`src/rtl/vote_counter.sv`:
```
// Ballot-unit front end: input synchronisation, button debounce,
// one-vote-per-ballot sequencing and saturating per-candidate tallies.
//
// state   | meaning
// --------+-----------------------------------------------------------
// IDLE    | waiting for a ballot key rising edge; clear is honoured here
// ARMED   | one vote allowed; waiting for a debounced button press
// DECIDE  | single cycle: count a single-button press or reject a multi-press
// RELEASE | waiting for all buttons released; ok -> IDLE, reject -> ARMED
module vote_counter #(
    parameter int WIDTH    = 8,
    parameter int DEBOUNCE = 4
) (
    input  logic               clk,
    input  logic               rst,
    input  logic               clear,
    input  logic               ballot,
    input  logic               button1,
    input  logic               button2,
    input  logic               button3,
    input  logic               button4,
    output logic [WIDTH-1:0]   votecount1,
    output logic [WIDTH-1:0]   votecount2,
    output logic [WIDTH-1:0]   votecount3,
    output logic [WIDTH-1:0]   votecount4,
    output logic [WIDTH+1:0]   total_votes,
    output logic               armed,
    output logic               vote_ok,
    output logic               vote_reject
);

    localparam int CW = $clog2(DEBOUNCE);
    localparam logic [CW-1:0]    DEB_MAX   = CW'(DEBOUNCE - 1);
    localparam logic [CW-1:0]    DEB_ONE   = CW'(1);
    localparam logic [WIDTH-1:0] TALLY_MAX = {WIDTH{1'b1}};
    localparam logic [WIDTH-1:0] TALLY_ONE = WIDTH'(1);
    localparam logic [WIDTH+1:0] TOTAL_ONE = (WIDTH + 2)'(1);

    typedef enum logic [1:0] {
        IDLE    = 2'd0,
        ARMED   = 2'd1,
        DECIDE  = 2'd2,
        RELEASE = 2'd3
    } state_t;

    logic             ballot_s1_q, ballot_s1_d;
    logic             ballot_s2_q, ballot_s2_d;
    logic             ballot_prev_q, ballot_prev_d;
    logic [3:0]       btn_s1_q, btn_s1_d;
    logic [3:0]       btn_s2_q, btn_s2_d;
    logic [3:0]       btn_prev_q, btn_prev_d;
    logic [CW-1:0]    deb_cnt_q, deb_cnt_d;
    logic [3:0]       deb_btn_q, deb_btn_d;
    state_t           state_q, state_d;
    logic [3:0]       cap_q, cap_d;
    logic             ok_q, ok_d;
    logic [WIDTH-1:0] tally_q [4];
    logic [WIDTH-1:0] tally_d [4];
    logic [WIDTH+1:0] total_q, total_d;
    logic             vote_ok_q, vote_ok_d;
    logic             vote_reject_q, vote_reject_d;

    logic             ballot_rise;
    logic             btn_changed;
    logic             cap_single;

    // Two-flop synchronisers plus one history stage for edge / change detection.
    always_comb begin
        ballot_s1_d   = ballot;
        ballot_s2_d   = ballot_s1_q;
        ballot_prev_d = ballot_s2_q;
        btn_s1_d      = {button4, button3, button2, button1};
        btn_s2_d      = btn_s1_q;
        btn_prev_d    = btn_s2_q;
    end

    assign ballot_rise = ballot_s2_q & ~ballot_prev_q;
    assign btn_changed = (btn_s2_q != btn_prev_q);

    // Debounce: the synced vector must hold steady until the counter has saturated.
    always_comb begin
        deb_btn_d = deb_btn_q;
        if (btn_changed) begin
            deb_cnt_d = '0;
        end else if (deb_cnt_q == DEB_MAX) begin
            deb_cnt_d = deb_cnt_q;
            deb_btn_d = btn_s2_q;
        end else begin
            deb_cnt_d = deb_cnt_q + DEB_ONE;
        end
    end

    assign cap_single = (cap_q != 4'd0) && ((cap_q & (cap_q - 4'd1)) == 4'd0);

    // Ballot sequencing, tally update and result pulses.
    always_comb begin
        state_d       = state_q;
        cap_d         = cap_q;
        ok_d          = ok_q;
        tally_d       = tally_q;
        total_d       = total_q;
        vote_ok_d     = 1'b0;
        vote_reject_d = 1'b0;
        case (state_q)
            IDLE: begin
                if (clear) begin
                    for (int i = 0; i < 4; i++) tally_d[i] = '0;
                    total_d = '0;
                end else if (ballot_rise && (deb_btn_q == 4'd0)) begin
                    state_d = ARMED;
                end
            end
            ARMED: begin
                if (deb_btn_q != 4'd0) begin
                    cap_d   = deb_btn_q;
                    state_d = DECIDE;
                end
            end
            DECIDE: begin
                if (cap_single) begin
                    for (int i = 0; i < 4; i++) begin
                        if (cap_q[i] && (tally_q[i] != TALLY_MAX)) begin
                            tally_d[i] = tally_q[i] + TALLY_ONE;
                            total_d    = total_q + TOTAL_ONE;
                        end
                    end
                    vote_ok_d = 1'b1;
                    ok_d      = 1'b1;
                end else begin
                    vote_reject_d = 1'b1;
                    ok_d          = 1'b0;
                end
                state_d = RELEASE;
            end
            RELEASE: begin
                if (deb_btn_q == 4'd0) begin
                    state_d = ok_q ? IDLE : ARMED;
                end
            end
            default: state_d = IDLE;
        endcase
    end

    // All state registers; reset discards any vote in progress.
    always_ff @(posedge clk or posedge rst) begin
        if (rst) begin
            ballot_s1_q   <= 1'b0;
            ballot_s2_q   <= 1'b0;
            ballot_prev_q <= 1'b0;
            btn_s1_q      <= '0;
            btn_s2_q      <= '0;
            btn_prev_q    <= '0;
            deb_cnt_q     <= '0;
            deb_btn_q     <= '0;
            state_q       <= IDLE;
            cap_q         <= '0;
            ok_q          <= 1'b0;
            for (int i = 0; i < 4; i++) tally_q[i] <= '0;
            total_q       <= '0;
            vote_ok_q     <= 1'b0;
            vote_reject_q <= 1'b0;
        end else begin
            ballot_s1_q   <= ballot_s1_d;
            ballot_s2_q   <= ballot_s2_d;
            ballot_prev_q <= ballot_prev_d;
            btn_s1_q      <= btn_s1_d;
            btn_s2_q      <= btn_s2_d;
            btn_prev_q    <= btn_prev_d;
            deb_cnt_q     <= deb_cnt_d;
            deb_btn_q     <= deb_btn_d;
            state_q       <= state_d;
            cap_q         <= cap_d;
            ok_q          <= ok_d;
            tally_q       <= tally_d;
            total_q       <= total_d;
            vote_ok_q     <= vote_ok_d;
            vote_reject_q <= vote_reject_d;
        end
    end

    assign votecount1  = tally_q[0];
    assign votecount2  = tally_q[1];
    assign votecount3  = tally_q[2];
    assign votecount4  = tally_q[3];
    assign total_votes = total_q;
    assign armed       = (state_q == ARMED);
    assign vote_ok     = vote_ok_q;
    assign vote_reject = vote_reject_q;

endmodule

```
`config.mk`:
```
export PLATFORM = asap7
export DESIGN_NAME = vote_counter
export DESIGN_NICKNAME = d
export VERILOG_FILES = /design/src/rtl/vote_counter.sv
export SDC_FILE = /design/constraint.sdc
export NUM_CORES = 1
export LEC_CHECK = 0
export BUFFER_PORTS_ARGS = -buffer_cell BUFx2_ASAP7_75t_R
export CAP_MARGIN = 20
export CORE_UTILIZATION = 39
export CORNER = WC
export DETAILED_ROUTE_END_ITERATION = 8
export GPL_TIMING_DRIVEN = 0
export PLACE_DENSITY = 0.59
export SYNTH_ARGS = -nofsm -noshare
export SYNTH_HDL_FRONTEND = slang
export SYNTH_SLANG_ARGS = --single-unit
```
`constraint.sdc`:
```
# times in ps, capacitances in fF
create_clock -name clk -period 1080 [get_ports clk]
set_input_delay 162 -clock clk [delete_from_list [all_inputs] [get_ports clk]]
set_output_delay 162 -clock clk [all_outputs]
set_load 1 [all_outputs]
```
# After elaboration in Yosys (flattened, before gate mapping)
# Index checks and enable logic that the tools add are counted.
[totals]
reg_bits = 72
inputBits = 8
out_inout_bits = 45
elab_cells = 96
[op_classes]
n_addsub = 7
eq_ne = 21
mux = 26
bitwise_logic = 4
n_reduce_logical = 20
[ops]
columns = ["cell", "count"]
rows = [
  ["$mux 32", 2],
  ["$pmux 32 s2", 1],
  ["$mux 10", 6],
  ["$add 8x1->8 const B", 4],
  ["$mux 8", 4],
  ["$ne 8x8->1 const B", 4],
  ["$reduce_and 4->1", 6],
  ["$ne 2x2->1 const B", 10],
  ["$pmux 10 s2", 1],
  ["$mux 2", 6],
  ["$add 10x1->10 const B", 1],
  ["$logic_not 4->1", 2],
  ["$pmux 2 s4", 1],
  ["$reduce_bool 4->1", 2],
  ["$eq 2x2->1 const B", 3],
  ["$logic_and 1x1->1", 6],
  ["$mux 1", 5],
  ["$ne 5x5->1 const B", 1],
  ["$and 4x4->4", 1],
  ["$ne 4x4->1", 1],
  ["$reduce_and 2->1", 2],
  ["$sub 4x1->4 const B", 1],
  ["$add 2x1->2 const B", 1],
  ["$eq 2x1->1 const B", 1],
  ["other kinds (5)", 6],
]

# Longest topological paths before layout
# Gate-level depths: netlist of the first run.
[depth]
ltp_word = 8
depth_mapped = 8

# Worst setup path after synthesis of the first run
# No wires, ideal clock.
[synth_path]
path_type = "register to register"
from = "register tally_q (netlist bit votecount2[1])"
to = "register total_q[2], in the netlist total_votes[2]"
setup_ps = 37.1
arrival_time_ps = 457.7
t_required_ps = 1042.9
slack_ps = 585.2
stages_incl_launch_ff = 8
path_buffers = 1
cell_sequence = "DFFASRHQNx1 -> OR5x1 -> OR4x1 -> AO21x1 -> AO21x2 -> BUFx6f -> AO21x1 -> OAI21x1"
[synth_between]
elab_chain_cells = 7
word_cells_on_any_way = 9
classes_between = "eq/ne (2); mux (5); reduce/logical (2)"
[synth_lines]
columns = ["element", "line", "text"]
rows = [
  ["start, declared", "57", "logic [WIDTH-1:0] tally_q [4];"],
  ["start signal, assigned", "174", "tally_q <= tally_d;"],
  ["$ne 8x8->1 *", "122", "if (cap_q[i] && (tally_q[i] != TALLY_MAX)) begin"],
  ["$logic_and 1x1->1 *", "122", ""],
  ["$mux 10 (3 in a row)", "122", ""],
  ["$mux 10", "120", "if (cap_single) begin"],
  ["$pmux 10 s2", "104", "case (state_q)"],
  ["end signal, assigned", "175", "total_q <= total_d;"],
  ["end, declared", "59", "logic [WIDTH+1:0] total_q, total_d;"],
]
# Mark *: on every way between the ends. The rest lies on a longest branch, timed or not. The select of a mux whose other input is x is not followed.
# A chain may end at the register's enable or synchronous reset.

# Worst setup path after layout of the first run
[layout_path]
from = "register state_q[0]"
to = "register tally_q (netlist bit votecount4[5])"
[layout_between]
elab_chain_cells = 3
word_cells_on_any_way = 8
classes_between = "eq/ne (4); mux (1); reduce/logical (3)"
[layout_lines]
columns = ["element", "line", "text"]
rows = [
  ["start, declared", "54", "state_t state_q, state_d;"],
  ["start signal, assigned", "171", "state_q <= state_d;"],
  ["$eq 2x2->1 / $logic_not 2->1 (equally long branches)", "104", ""],
  ["$ne 2x2->1 (no line) / $reduce_bool 2->1 (equally long branches)", "n/a", ""],
  ["$reduce_and 4->1 (no line)", "n/a", ""],
]
# Several ways; a longest one is shown, not always the timed one.

==> flow_summary_export.csv, run 1 <==
group,metric,value,unit
logic_synthesis,async_flop_share,100.0,%
sta,max_slew_margin,70.64,%
critical_path,crit_path_frequent_cell,"BUFx3",
route,first_pass_iters,4,
critical_path,critPathMaxStageDelay,89,ps
sta,rsz0062_at_grt,"no",
clock_network,htreeDepth,3,
critical_path,critPathLaunch,"state_q[0]",
logic_synthesis,ys_types,32,
floorplan,rows,43,
layout,nets,515,
critical_path,slowest_stage,"DFFASRHQNx1",
worst_hold_path,min_path_type,"flop to flop",
sta,finalSetupTns,0,ps
placed_design,port_buffers,52,
pwr,p_per_area,1845,mW/mm2
route,wl_per_cell,1.678,um
sta,skew,6.032,ps
route,vias,3778,
logic_synthesis,ys_ff_latch,72,
critical_path,worstPathRequired,1143,ps
route,drcViolationCount,0,
global_routing,track_usage,6.710,%
critical_path,arrival,608,ps
critical_path,crit_chain,"BUFx3 > INVx1 > OR3x1 > AND4x1 > BUFx3 > OR2x2 > OA211x2 > BUFx2",
critical_path,worstSetupEndpointType,"flop",
route,wl_m3,503,um
logic_synthesis,yosysSeqAreaShare,51.19,%
clock_network,clock-root-buffer,"BUFx4",
global_routing,grt_pass1_wl,1642,um
pwr,ir_drop,617.0,uV
clock_network,insertion_delay,92,ps
global_routing,grt_pass1_vias,3543,
clock_network,postCtsSetupBuffers,0,
sta,setup_viol,0,
clock_network,clock-sinks,72,
floorplan,fp.dieH,13.69,um
clock_network,cts_resized,0,
clock_network,cts_buffer_depth,2,
sta,min_period,545.1,ps
logic_synthesis,avgSynthCellArea,0.1437,um2
sta,drv_slew,0,
critical_path,critPathMaxFanout,10,
worst_hold_path,worstHoldStart,"btn_s1_q[2]",
layout,final_cell_mix,"72 x DFFASRHQNx1, 72 x TIEHIx1, 68 x INVx1",
critical_path,start_kind,"flop",
sta,fin_crit_sh,50.47,%
placed_design,dp_hpwl,755.6,um
route,drtIter0Drc,62,
sta,fmax,1.835,GHz
layout,area_growth,22.07,%
route,avgViaCountPerCell,6.328,
layout,fin_cells,597,
floorplan,die_w,13.69,um
global_routing,grt_overflow,0,
layout,diodes,0,
job,maxCapViolCount,0,
logic_synthesis,synth_ff_type,"DFFASRHQNx1",
critical_path,r2r_start,"state_q[0]",
run_status,status,"complete, no violations",
clock_network,tritoncts,"built",
pwr,p_leak,0.7047,uW
logic_synthesis,syn_area,53.32,um2
sta,hold_violations,0,
logic_synthesis,synthCells,371,
floorplan,core_area,135.4,um2
layout,fill_cells,715,
clock_network,holdBufCountCts,0,
critical_path,path_class,"flop to flop",
layout,drive_gt1_share,27.40,%
global_routing,grt_max_degree,30,
route,drt-m2-wl,401,um
floorplan,io-pin-count,53,
route,finalWirelength,1002,um
route,wl_m4,58,um
clock_network,path_clk_slew,32,ps
clock_network,cts_buffers,9,
sta,worst_pin_slew,93.96,ps
critical_path,critPathBufInv,4,
critical_path,cp_top_family,"simple AND/OR/NAND/NOR gates",
floorplan,die-area,187.5,um2
logic_synthesis,yosys_warnings,1,
floorplan,start_util,39.37,%
route,route.antenna.remaining_nets,0,
placed_design,place_inst,582,
placed_design,place_congestion,0.5223,
registers in the layout (all words and copies together), names as in the netlist, 2 cells and up:
signal       flops
votecount2       8
deb_btn_q        4
btn_prev_d       4
cap_q            4
votecount3       8
state_q          2
btn_s1_q         4
deb_cnt_q        2
btn_prev_q       4
total_votes     10
votecount4       8
votecount1       8
synthesized netlist by cell type, drive strengths merged, types with 4 or more instances:
master     count  share of area [%]
AO32           4               0.88
OA21          13                2.5
AND3          17                2.8
AND2          13                2.1
NAND2         14                2.3
AO21          31                5.2
INV           69                5.7
DFFASRHQN     72                 51
NOR2          14                2.3
OR4           21                4.0
AND4           6                1.2
BUF           22                3.4
OR3           17                2.8
OR5            6                1.3
OAI21         13                2.8
XOR2           5                1.5
AOI21         14                3.1
XNOR2          5                1.6
power breakdown:
group / internal [uW] / switching [uW] / total, uW
sequential: 49.8 / 4.83 / 54.8
combinational: 10.8 / 12.5 / 23.8
clock: 20.9 / 20.6 / 41.5
final timing paths:
path	to	slack, ps	cells after the start
max	votecount4[5]	535	8
min	btn_prev_d[2]	64	1
max reg2reg	votecount4[5]	535	8
min reg2reg	btn_prev_d[2]	64	1
max in group asynchronous	votecount3[4]	899	3
min in group asynchronous	deb_cnt_q[1]	85	2
stage by stage:
| step | total power, uW | area, um2 | utilization (%) | setup slack (ps) | hold WS [ps] |
|---|---|---|---|---|---|
| 2_1_floorplan | 72.27 | 56.42 | - | 585.2 | 67.23 |
| 3_3_place_gp | 79.10 | 62.72 | 46.32 | 460.0 | 67.60 |
| 3_5_place_dp | 80.01 | 63.39 | 46.81 | 509.5 | 68.64 |
| 4_1_cts | 121.1 | 65.09 | 48.06 | 529.2 | 63.53 |
| 5_1_grt | 125.1 | 65.09 | 48.06 | 511.0 | 57.08 |
| 6_report | 120.1 | 65.09 | 48.06 | 534.9 | 64.15 |
routing by layer:
metal | up-vias | global-route usage (%) | part of all wire (%)
M7 | - | 0 | 0
M6 | 0 | 0 | 0
M5 | 0 | 2.933 | 3.8
M4 | 45 | 1.998 | 5.8
M3 | 165 | 13.47 | 50
M2 | 2134 | 14.52 | 40
M1 | 1434 | - | -
cell type report:
class / count / area (um2) / area share [%]
Multi-Input combinational cell: 207 / 21.14 / 32.48
Sequential cell: 72 / 27.29 / 41.94
Tie cell: 72 / 3.149 / 4.839
Tap cell: 86 / 2.508 / 3.853
Buffer: 22 / 1.823 / 2.800
Clock inverter: 2 / 0.1458 / 0.2240
Clock buffer: 13 / 1.545 / 2.375
Inverter: 69 / 3.047 / 4.682
Timing Repair Buffer: 54 / 4.432 / 6.810
cell families after synthesis:
kind of cell / synth area share (%)
compound gates: 16.52
xor+xnor: 3.063
buf+inv: 9.078
flops: 51.19
other cells: 0.08203
simple gates: 20.07
Power figures use the tool's default switching activity.
==> run 2: changes to the inputs <==
Settings changed: PLACE_DENSITY 0.59 to 0.61.
Clock period 1080 ps to 487 ps, I/O delays scaled along.
==> flow_summary_export.csv, run 2 (synthesized netlist as in run 1, its figures left out) <==
group,metric,value,unit
run_status,status,"complete, no violations",
pwr,p_per_area,4016,mW/mm2
sta,worst_pin_slew,131.5,ps
layout,largest_reg_flops,10,
route,wl_per_cell,1.643,um
route,route.antenna.remaining_nets,0,
layout,diodes,0,
layout,final_common_cell,"BUFx2",
floorplan,die-area,187.5,um2
job,maxCapViolCount,0,
floorplan,start_util,39.37,%
route,drcViolationCount,0,
global_routing,grt_pass1_vias,3649,
sta,drv_slew,0,
sta,hold_violations,0,
layout,drive_gt1_share,33.82,%
critical_path,critPathMaxFanout,6,
critical_path,critPathBufInv,2,
critical_path,path_class,"flop to flop",
worst_hold_path,min_path_type,"input pin to flop",
route,finalWirelength,1045,um
critical_path,reg2reg_setup_slack,6,ps
floorplan,fp.dieH,13.69,um
pwr,sw_frac_of_total,32.08,%
global_routing,grt_pass1_wl,1723,um
global_routing,grt_overflow,0,
pwr,power_frac_clock,35.4,%
layout,finish.utilization,50.60,%
sta,min_period,480.8,ps
worst_hold_path,hold_path_end,"btn_s1_q[3]",
layout,final_cell_mix,"96 x BUFx2, 72 x DFFASRHQNx1, 72 x TIEHIx1",
floorplan,io-pin-count,53,
clock_network,insertion_delay,93,ps
route,highest_layer,"M5",
worst_hold_path,worstHoldStart,"button4",
critical_path,cp_top_family,"simple AND/OR/NAND/NOR gates",
critical_path,r2r_cells,7,
route,wl_m4,63,um
worst_hold_path,hold_depth,3,
sta,skew,7.465,ps
clock_network,clock-sinks,72,
pwr,power,275.2,uW
layout,multi_input_area,21.36,um2
critical_path,arrival,545,ps
route,avgViaCountPerCell,6.231,
layout,nets,553,
clock_network,path_clk_slew,35,ps
placed_design,place_congestion,0.5213,
route,wl_m3,545,um
placed_design,dp_hpwl,739.3,um
critical_path,critPathMaxStageDelay,122,ps
clock_network,cts_buffers,9,
pwr,switching_power,88.27,uW
critical_path,timing.rr.end,"votecount2[4]",
sta,fin_crit_sh,98.73,%
clock_network,htreeDepth,3,
pwr,p_int,186.1,uW
critical_path,slowest_stage,"DFFASRHQNx1",
critical_path,crit_chain,"INVx2 > AND5x2 > AOI21x1 > OR5x2 > NAND2x1 > OA211x2 > BUFx2",
critical_path,r2r_start,"cap_q[1]",
floorplan,rows,43,
layout,fill_cells,770,
global_routing,track_usage,7.000,%
sta,setup_viol,0,
layout,area_growth,28.52,%
sta,max_slew_margin,58.92,%
pwr,p_leak,0.7759,uW
critical_path,worstSetupEndpointType,"flop",
route,drtIter0Drc,69,
floorplan,core_area,135.4,um2
pwr,ir_drop,1397,uV
sta,rsz0062_at_grt,"yes",
route,first_pass_iters,2,
clock_network,clock-root-buffer,"BUFx4",
pwr,p_comb_share,20.7,%
clock_network,tritoncts,"built",
global_routing,grt_max_degree,27,
clock_network,cts_buffer_depth,2,
route,drt-m2-wl,403,um
pwr,sequentialPowerShare,43.9,%
floorplan,die_w,13.69,um
route,vias,3963,
critical_path,start_kind,"flop",
placed_design,port_buffers,52,
sta,fmax,2.080,GHz
layout,regArea,27.29,um2
critical_path,worstPathRequired,551,ps
run 2: cell count changes in the layout (fill, tap and decap cells not counted), sizes merged:
cell	delta
BUF	+38
INV	+1
run 2: per-layer routing:
metal | global-route usage (%) | up-vias
M3 | 14.47 | 181
M7 | 0 | -
M4 | 2.102 | 41
M6 | 0 | 0
M1 | - | 1512
M5 | 2.629 | 0
M2 | 15.04 | 2229
run 2: repair_timing:
| action | in CTS | in global routing |
|---|---|---|
| hold buffers | 10 | 1 |
| resized for setup | 9 | 7 |
| endpoints found under the setup margin | 27 | 15 |
| setup buffers | 18 | 10 |
| pin swaps | 5 | 11 |
| endpoints found under the hold margin | 5 | 4 |
| cloned | 0 | 1 |
run 2: worst max-delay path by stage:
| stage | slack (ps) | to | depth (start not counted) | startpoint |
|---|---|---|---|---|
| after floorplan | -6 | total_votes[2] | 7 | votecount2[1] |
| after global placement | -52 | votecount2[3] | 2 | rst |
| after detailed placement | -51 | votecount3[6] | 8 | state_q[1] |
| after CTS | 1 | votecount2[4] | 8 | state_q[1] |
| after global routing | -5 | votecount3[7] | 8 | cap_q[2] |
| final | 6 | votecount2[4] | 7 | cap_q[1] |
run 2: cell type report:
cell class | instances | share of cell area, %
Clock buffer | 13 | 2.298
Tie cell | 72 | 4.596
Sequential cell | 72 | 39.83
Buffer | 20 | 2.745
Inverter | 69 | 4.511
Timing Repair Buffer | 94 | 10.81
Tap cell | 86 | 3.660
Multi-Input combinational cell | 207 | 31.17
Clock inverter | 3 | 0.3830
run 2: power groups by stage:
stage	clock (uW)	sequential [uW]	combinational, uW
6_report	97.4	121	56.9
5_1_grt	104	121	60.8
4_1_cts	99.0	121	55.6
3_5_place_dp	0	124	52.4
3_3_place_gp	0	124	50.5
2_1_floorplan	0	122	37.1
run 2: worst min-delay path, delay by kind of cell:
family | cells | cell delay (ps)
buffers and inverters | 3 | 75
run 2: per-stage QoR:
step | TNS, ps | worst slack, ps | instances | instance area, um2 | hold slack [ps]
2_1_floorplan | -25.96 | -6.330 | 442 | 56.42 | 54.19
3_3_place_gp | -4075 | -52.36 | 580 | 62.72 | 67.44
3_5_place_dp | -673.7 | -51.27 | 582 | 63.34 | 68.45
4_1_cts | 0 | 1.464 | 626 | 67.61 | 4.368
5_1_grt | -16.99 | -4.837 | 636 | 68.53 | 19.68
6_report | 0 | 6.173 | 636 | 68.53 | 28.79
==> run 3: changes to the inputs <==
Settings changed: ABC_AREA set to 1.
==> flow_summary_export.csv, run 3 <==
group,metric,value,unit
run_status,status,"complete, no violations",
clock_network,insertion_delay,92,ps
sta,worst_pin_slew,117.2,ps
floorplan,fp.dieH,14.44,um
critical_path,cp_top_family,"flip-flops",
clock_network,postCtsSetupBuffers,0,
layout,final_common_cell,"INVx1",
logic_synthesis,synthCells,440,
placed_design,port_buffers,52,
sta,setup_viol,0,
sta,skew,5.355,ps
layout,nets,595,
route,vias,4015,
sta,drv_slew,0,
critical_path,crit_path_frequent_cell,"OAI21x1",
route,avgViaCountPerCell,5.887,
pwr,p_leak,0.8046,uW
logic_synthesis,ys_ff_latch,72,
critical_path,critPathBufInv,3,
clock_network,cts_buffer_depth,2,
route,finalWirelength,1074,um
critical_path,slowest_stage,"DFFASRHQNx1",
layout,largest_reg_flops,10,
layout,area_growth,21.05,%
placed_design,dp_hpwl,814.1,um
sta,rsz0062_at_grt,"no",
global_routing,grt_pass1_vias,3861,
pwr,power,247.2,uW
logic_synthesis,synth_top_cell_by_area,"DFFASRHQNx1",
layout,fill_cells,799,
floorplan,die_w,14.44,um
sta,min_period,468.2,ps
clock_network,clock-sinks,72,
layout,regArea,27.29,um2
logic_synthesis,synth_commonest_cells,"76 x INVx1, 72 x DFFASRHQNx1, 50 x NOR2x1",
sta,final.setup.worst_slack,18.84,ps
layout,final_cell_mix,"74 x INVx1, 72 x DFFASRHQNx1, 72 x TIEHIx1",
critical_path,path_class,"flop to flop",
logic_synthesis,yosysMostFrequentCell,"INVx1",
logic_synthesis,ys_types,30,
sta,holdWs,21.24,ps
clock_network,cts_buffers,9,
logic_synthesis,yosysSeqAreaShare,45.20,%
logic_synthesis,synth_ff_type,"DFFASRHQNx1",
worst_hold_path,min_path_type,"input pin to async pin",
logic_synthesis,yosys_warnings,1,
layout,finalInstanceArea,73.10,um2
clock_network,path_clk_slew,35,ps
pwr,ir_drop,1055,uV
sta,fmax,2.136,GHz
logic_synthesis,avgSynthCellArea,0.1373,um2
floorplan,rows,45,
pwr,p_per_area,3382,mW/mm2
layout,drive_gt1_share,27.20,%
sta,fin_crit_sh,96.13,%
route,wl_per_cell,1.575,um
placed_design,place_inst,655,
critical_path,worstPathRequired,548,ps
route,route.antenna.remaining_nets,0,
placed_design,place_congestion,0.5463,
clock_network,clock-root-buffer,"BUFx4",
critical_path,critPathMaxFanout,10,
layout,diodes,0,
sta,hold_violations,0,
critical_path,arrival,529,ps
placed_design,pre_cts_ws,1.808,ps
sta,max_slew_margin,63.39,%
floorplan,io-pin-count,53,
floorplan,start_util,40.19,%
placed_design,dpl_cell_area,70.58,um2
logic_synthesis,syn_area,60.39,um2
clock_network,htreeDepth,3,
layout,multi_input_area,27.98,um2
floorplan,core_area,150.2,um2
global_routing,grt_overflow,0,
global_routing,track_usage,6.620,%
route,drtIter0Drc,32,
job,maxCapViolCount,0,
logic_synthesis,yosys.area.top_type_share,45.20,%
layout,fin_cells,682,
critical_path,start_kind,"flop",
critical_path,crit_chain,"INVx4 > OR3x2 > OAI21x1 > OAI21x1 > BUFx3 > AOI21x1 > INVx1 > OAI21x1",
route,first_pass_iters,3,
floorplan,die-area,208.6,um2
clock_network,tritoncts,"built",
global_routing,grt_pass1_wl,1779,um
critical_path,critPathMaxStageDelay,136,ps
logic_synthesis,ys_top_cells_by_area,"DFFASRHQNx1 45%, NOR2x1 7.2%, NAND2x1 6.7%",
logic_synthesis,async_flop_share,100.0,%
critical_path,worstSetupEndpointType,"flop",
global_routing,grt_max_degree,30,
route,drcViolationCount,0,
run 3: repair_timing:
item                                    4_1_cts  5_1_grt
endpoints found under the hold margin        22        0
endpoints found under the setup margin        1        8
gates resized for setup                       1        1
hold buffers                                 11        0
pin swaps                                     0        0
run 3: where the power goes:
part | internal (uW) | leakage (uW) | switching, uW
Combinational | 17.8 | 0.611 | 23.8
Sequential | 106 | 0.165 | 7.17
Clock | 42.6 | 0.0283 | 49.3
run 3: worst paths after layout:
check                            start        endpoint  slack, ps  depth (start not counted)
min in group clk               button3     btn_s1_q[2]         29                          3
max reg2reg                 state_q[1]  total_votes[2]         19                          8
max in group asynchronous          rst   votecount2[6]        320                          5
max                         state_q[1]  total_votes[2]         19                          8
min                                rst     btn_s1_q[3]         21                          3
min reg2reg                btn_s1_q[2]   btn_prev_d[2]         67                          1
run 3: logic make-up after synthesis:
family / synth area share, %
flops: 45.20
buf+inv: 8.402
compound gates: 17.99
simple gates: 24.09
xor+xnor: 4.249
other cells: 0.07243
run 3: final cells by class:
cell class	count	share of cell area [%]
clock buffer	12	1.875
inverter	84	5.305
tie	72	4.308
sequential	72	37.34
clock inverter	4	0.4388
buffer	11	1.715
tap	90	3.590
timing repair buffer	65	7.160
multi-input combinational	272	38.27
run 3: per-layer routing:
metal | routed length (um) | GRT usage, % | vias to the layer above
M2 | 441 | 14.60 | 2242
M1 | - | - | 1580
M5 | 32 | 2.397 | 0
M6 | 0 | 0 | 0
M7 | 0 | 0 | -
M4 | 70 | 2.056 | 38
M3 | 529 | 13.34 | 155
run 3: through the flow:
stage	utilization (%)	setup TNS [ps]
6_report	48.66	0
4_1_cts	48.65	0
3_5_place_dp	46.98	0
5_1_grt	48.66	0
3_3_place_gp	46.53	-3692
2_1_floorplan	-	0
run 3: worst register-to-register path: cells and delay by family (launching register included):
| kind | cells | stage delay, ps |
|---|---|---|
| AND/OR/NAND/NOR | 1 | 80 |
| AO/OA/AOI/OAI | 4 | 116 |
| buffers and inverters | 3 | 106 |
| flip-flops | 1 | 136 |
